[src/rtl/debug_display_pkg.sv]
// rtl/debug_display_pkg.sv - shared types for the debug display scanner
package debug_display_pkg;

    typedef enum logic [1:0] {
        MODE_MANUAL = 2'b00,
        MODE_AUTO   = 2'b01,
        MODE_STEP   = 2'b10,
        MODE_RSVD   = 2'b11
    } mode_t;

    typedef logic [3:0] nibble_t;

endpackage

[src/rtl/channel_sequencer.sv]
// rtl/channel_sequencer.sv - channel index register with manual/auto/step selection
module channel_sequencer
    import debug_display_pkg::*;
#(
    parameter int NUM_CH = 6,
    parameter int DWELL  = 50000000,
    parameter int SEL_W  = $clog2(NUM_CH)
) (
    input  logic             clk_i,
    input  logic             rst_i,
    input  logic [SEL_W-1:0] sel_i,
    input  mode_t            mode_i,
    input  logic             step_i,
    output logic [SEL_W-1:0] index_o,
    output logic             sel_invalid_o
);

    localparam int CNT_W = (DWELL > 1) ? $clog2(DWELL) : 1;

    logic [SEL_W-1:0] index_q, index_d;
    logic [SEL_W-1:0] index_next;
    logic [SEL_W-1:0] sel_clamped;
    logic [CNT_W-1:0] cnt_q, cnt_d;
    mode_t            mode_q;
    logic             sel_valid;

    // Switch value range check and clamp; the clamp is only used on mode entry
    always_comb begin
        sel_valid   = (32'(sel_i) < NUM_CH);
        sel_clamped = sel_valid ? sel_i : SEL_W'(NUM_CH - 1);
        index_next  = (index_q == SEL_W'(NUM_CH - 1)) ? '0 : index_q + 1'b1;
    end

    // Next index/counter: a mode change reloads from the switches before any advance
    always_comb begin
        index_d = index_q;
        cnt_d   = '0;
        if (mode_i != mode_q) begin
            index_d = sel_clamped;
        end else begin
            case (mode_i)
                MODE_AUTO: begin
                    if (cnt_q == CNT_W'(DWELL - 1)) begin
                        index_d = index_next;
                    end else begin
                        cnt_d = cnt_q + 1'b1;
                    end
                end
                MODE_STEP: begin
                    if (step_i) begin
                        index_d = index_next;
                    end
                end
                default: begin
                    if (sel_valid) begin
                        index_d = sel_i;
                    end
                end
            endcase
        end
    end

    // Index, dwell counter and previous-mode registers
    always_ff @(posedge clk_i or posedge rst_i) begin
        if (rst_i) begin
            index_q <= '0;
            cnt_q   <= '0;
            mode_q  <= MODE_MANUAL;
        end else begin
            index_q <= index_d;
            cnt_q   <= cnt_d;
            mode_q  <= mode_i;
        end
    end

    assign index_o       = index_q;
    assign sel_invalid_o = ~sel_valid;

endmodule

[src/rtl/debug_display_scanner.sv]
// rtl/debug_display_scanner.sv - debug bus selector with freeze snapshot feeding hex digits
module debug_display_scanner
    import debug_display_pkg::*;
#(
    parameter int NUM_CH = 6,
    parameter int WIDTH  = 16,
    parameter int DWELL  = 50000000,
    localparam int DIGITS = (WIDTH + 3) / 4,
    localparam int SEL_W  = $clog2(NUM_CH)
) (
    input  logic                          clk_i,
    input  logic                          rst_i,
    input  logic [NUM_CH-1:0][WIDTH-1:0]  channels_i,
    input  logic [SEL_W-1:0]              sel_i,
    input  logic [1:0]                    mode_i,
    input  logic                          step_i,
    input  logic                          freeze_i,
    output logic [DIGITS-1:0][3:0]        digits_o,
    output logic [SEL_W-1:0]              ch_index_o,
    output logic                          frozen_o,
    output logic                          sel_error_o
);

    mode_t                       mode;
    logic [SEL_W-1:0]            index;
    logic                        sel_invalid;
    logic [NUM_CH-1:0][WIDTH-1:0] snap_q;
    logic                        frozen_q;
    logic                        sel_error_q, sel_error_d;
    logic [WIDTH-1:0]            src_word;
    logic [DIGITS*4-1:0]         padded;
    nibble_t [DIGITS-1:0]        digits_q, digits_d;
    logic [SEL_W-1:0]            ch_index_q;

    assign mode = mode_t'(mode_i);

    channel_sequencer #(
        .NUM_CH (NUM_CH),
        .DWELL  (DWELL),
        .SEL_W  (SEL_W)
    ) u_seq (
        .clk_i         (clk_i),
        .rst_i         (rst_i),
        .sel_i         (sel_i),
        .mode_i        (mode),
        .step_i        (step_i),
        .index_o       (index),
        .sel_invalid_o (sel_invalid)
    );

    // Snapshot bank loads on the freeze rising edge and holds otherwise
    always_ff @(posedge clk_i or posedge rst_i) begin
        if (rst_i) begin
            snap_q <= '0;
        end else if (freeze_i && !frozen_q) begin
            snap_q <= channels_i;
        end
    end

    // Registered freeze level; doubles as the previous value for edge detection
    always_ff @(posedge clk_i or posedge rst_i) begin
        if (rst_i) begin
            frozen_q <= 1'b0;
        end else begin
            frozen_q <= freeze_i;
        end
    end

    // Source mux, zero-extension to whole nibbles, blanking on a bad switch value
    always_comb begin
        src_word           = frozen_q ? snap_q[index] : channels_i[index];
        padded             = '0;
        padded[WIDTH-1:0]  = src_word;
        digits_d           = sel_error_q ? '0 : padded;
        sel_error_d        = ((mode == MODE_MANUAL) || (mode == MODE_RSVD)) && sel_invalid;
    end

    // Output registers
    always_ff @(posedge clk_i or posedge rst_i) begin
        if (rst_i) begin
            digits_q    <= '0;
            ch_index_q  <= '0;
            sel_error_q <= 1'b0;
        end else begin
            digits_q    <= digits_d;
            ch_index_q  <= index;
            sel_error_q <= sel_error_d;
        end
    end

    assign digits_o    = digits_q;
    assign ch_index_o  = ch_index_q;
    assign frozen_o    = frozen_q;
    assign sel_error_o = sel_error_q;

endmodule
[config.mk]
export PLATFORM = ihp-sg13g2
export DESIGN_NAME = debug_display_scanner
export DESIGN_NICKNAME = d
export VERILOG_FILES = /design/src/rtl/debug_display_pkg.sv /design/src/rtl/channel_sequencer.sv /design/src/rtl/debug_display_scanner.sv
export SDC_FILE = /design/constraint.sdc
export NUM_CORES = 1
export LEC_CHECK = 0
export BUFFER_PORTS_ARGS = -buffer_cell sg13g2_buf_2
export CORE_MARGIN = 22
export CORE_UTILIZATION = 30
export CTS_CLUSTER_DIAMETER = 120
export DETAILED_ROUTE_END_ITERATION = 16
export PLACE_DENSITY_LB_ADDON = 0.08
export SLEW_MARGIN = 20
export SYNTH_ARGS = -nofsm -noshare
export SYNTH_HDL_FRONTEND = slang
export SYNTH_HIERARCHICAL = 1
export SYNTH_SLANG_ARGS = --single-unit
[constraint.sdc]
create_clock -name clk_i -period 4.2 [get_ports clk_i]
set_input_delay 0.63 -clock clk_i [delete_from_list [all_inputs] [get_ports clk_i]]
set_output_delay 0.63 -clock clk_i [all_outputs]
set_load 0.005 [all_outputs]
==> flow_summary.json <==
{
  "grt_pass1_wl_mm": 42.96,
  "failing_checks": "fanout limit",
  "max-slew-margin-rel": 0.8313,
  "ys.flop_type": "dfrbpq_1",
  "detailedRoute.firstPassIterationCount": 4,
  "worstHoldPathType": "register to register",
  "cts_setup_buffers": 0,
  "cap_violations": 0,
  "post_route_cells_drive_above_1_share": 0.2329,
  "post_synth_most_frequent_cells": "dfrbpq_1 (148), mux2_1 (127), nor2_1 (46)",
  "n_tap_cell": 0,
  "ir_drop_worst_case_vdd_v": 0.002976,
  "grt_pass1_vias": 5661,
  "post_cts_hold_buffer_count": 0,
  "yosys_warnings": 4,
  "placement_rows": 55,
  "ys_top_cells_by_area": "dfrbpq_1 (54%), mux2_1 (17%), mux4_1 (9.3%), nor2_1 (2.5%), buf_8 (2.4%)",
  "max_freq_mhz": 509.9,
  "worst-endpoint-required_ns": 4.45,
  "post-route-cell-area_um2": 16100,
  "hold_violations": 0,
  "max_slew.worst_pin.slew_ns": 0.4230,
  "drc_errors": 0,
  "cts-root-buf": "buf_8",
  "cts_tree": "done",
  "drt_first_iter_violations": 174,
  "grt_max_degree": 17,
  "synth_seq_area_share": 0.5360,
  "unrepaired_setup_endpoints_after_global_routing": "false",
  "final-setup-viol-count": 0,
  "antenna_violations_before_repair": 0,
  "yosysMostFrequentCell": "dfrbpq_1",
  "final-max-slew-violation-count": 0,
  "layout.core_utilization": 0.3650,
  "final_antenna_net_count": 0,
  "fin_hold_ws_ns": 0.2842,
  "ctsResizeCount": 0,
  "synth_cell_type_count": 35,
  "totalWireLength_mm": 29.33,
  "status": "complete, but fails checks",
  "synthesis.nets": 659,
  "worstPathMaxFanout": 8,
  "ys_seq_elements": 148,
  "final.setup.tns_ns": 0,
  "cts_max_path_buffers": 3,
  "area.growth.synth_to_final_pct": 19.01,
  "fanout_violations": 1,
  "yosys.area.top_type": "dfrbpq_1",
  "detailroute.via_count": 4873,
  "initial_utilization": 0.3067,
  "power_per_cell_area_nw_per_um2": 264.6,
  "wl_metal3_mm": 14.03,
  "total_power_uw": 4259,
  "clock_edge_transition_at_the_registers_on_the_reported_setup_and_hold_paths_ns": 0.02,
  "post-route-min-period_ns": 1.961,
  "detailroute.wirelength.metal4_um": 58,
  "die_height_um": 256.3,
  "floorplan.die.width_um": 256.3,
  "coreArea_um2": 44110,
  "worst_setup_path_start_kind": "register",
  "grt_util_all_layers": 0.05947,
  "synth_top_area_frac": 0.5360,
  "finClkSkew_ns": 0.004082,
  "dp_hpwl_mm": 23.17,
  "crit_type": "register to register",
  "critPathCaptureType": "register",
  "metal2_length_mm": 15.24,
  "syn_inst": 554,
  "fillerInstances": 2734,
  "route.detailed.wl_per_inst_um": 37.94,
  "die-area_um2": 65710,
  "insertedDiodeCount": 0,
  "routed_via_density": 6.304,
  "synthesis.area_per_instance_um2": 24.42,
  "cellLeakagePower_uw": 1.860,
  "io_pins": 126,
  "htree_levels": 5,
  "final_min_period_over_clock_period": 0.4669,
  "clkSinkCount": 148,
  "gpl.final_weighted_congestion": 0.5416,
  "globalRoute.totalOverflow": 0,
  "worstPathArrival_ns": 2.21,
  "clk-insertion-delay-late_ns": 0.37,
  "synth_area_um2": 13530,
  "placement.io_buffers": 125,
  "postPlaceCellArea_um2": 14530,
  "clock_buffers_created_by_tritoncts": 49,
  "final_nets": 868
}
## final cells by class
cell class / instances / area, um^2 / area share
Clock inverter: 12 / 65.32 / 0.004058
Inverter: 6 / 32.66 / 0.002029
Multi-Input combinational cell: 367 / 5630 / 0.3498
Timing Repair Buffer: 191 / 1615 / 0.1003
Clock buffer: 49 / 1504 / 0.09344
Sequential cell: 148 / 7250 / 0.4504
## critical path: stages (launching register included)
cell and delay [ns]:
dfrbpq_1 0.18, buf_1 0.20, buf_1 0.26, buf_1 0.23, buf_1 0.19, buf_1 0.24
mux2_1 0.17, o21ai_1 0.07, nor3_1 0.18, a21o_1 0.12
## per-stage QoR
stage	std cells	worst slack [ns]
floorplan	554	1.357
global placement	712	1.975
detailed placement	712	1.871
CTS	773	2.217
global route	773	2.038
finish	773	2.239
## placed cells by master (no fill, tap or decap), drive strengths merged, types with 5 or more instances in the layout
cell type  synthesis  layout
xnor2             10      10
buf               33     240
nor2              47      47
o21ai             21      21
nand3             12      12
a21o              16      16
nor2b             16      16
dfrbpq           148     148
xor2              17      17
and2               7       7
nand2             13      13
nand4              5       5
inv                6      18
mux2             127     127
mux4              33      33
nor3              20      20
## worst paths after layout
| kind | startpoint | endpoint | slack, ns | cells after the start |
|---|---|---|---|---|
| max in group asynchronous | rst_i | snap_q[0]$_DFFE_PP0P_ | 2.52 | 6 |
| max reg2reg | frozen_o$_DFF_PP0_ | digits_o[0]$_DFF_PP0_ | 2.24 | 9 |
| min reg2reg | u_seq/index_o[1]$_DFFE_PP0P_ | ch_index_o[1]$_DFF_PP0_ | 0.28 | 0 |
| max | frozen_o$_DFF_PP0_ | digits_o[0]$_DFF_PP0_ | 2.24 | 9 |
| min | u_seq/index_o[1]$_DFFE_PP0P_ | ch_index_o[1]$_DFF_PP0_ | 0.28 | 0 |
| min in group asynchronous | rst_i | u_seq/cnt_q[22]$_DFF_PP0_ | 0.58 | 2 |
## state kept, by name (all words and copies together), names as in the netlist
name           flops
frozen_o           1
u_seq/index_o      3
ch_index_o         3
sel_error_o        1
digits_o          16
u_seq/cnt_q       26
snap_q            96
u_seq/mode_q       2
## cells by family (layout without fill, tap and decap cells)
kind of cell    after synthesis  in the layout  share of synthesized area
mux                         160            160                     0.2633
flops                       148            148                     0.5360
simple gates                137            137                    0.08974
compound gates               43             43                    0.03420
buf+inv                      39            258                    0.04775
xor+xnor                     27             27                    0.02897
## power by group
group	switching, uW	internal (uW)	total, uW
Sequential	55.9	2110	2160
Combinational	194	261	455
Clock	502	1140	1640
Total	752	3510	4260
## routing by layer
layer / GRT usage / up-vias / share of wire
Metal5: 0 / - / 0
Metal4: 0 / 0 / 0.0020
Metal3: 0.1035 / 13 / 0.48
Metal2: 0.1377 / 2262 / 0.52
Metal1: - / 2598 / -
Power figures use the tool's default switching activity.
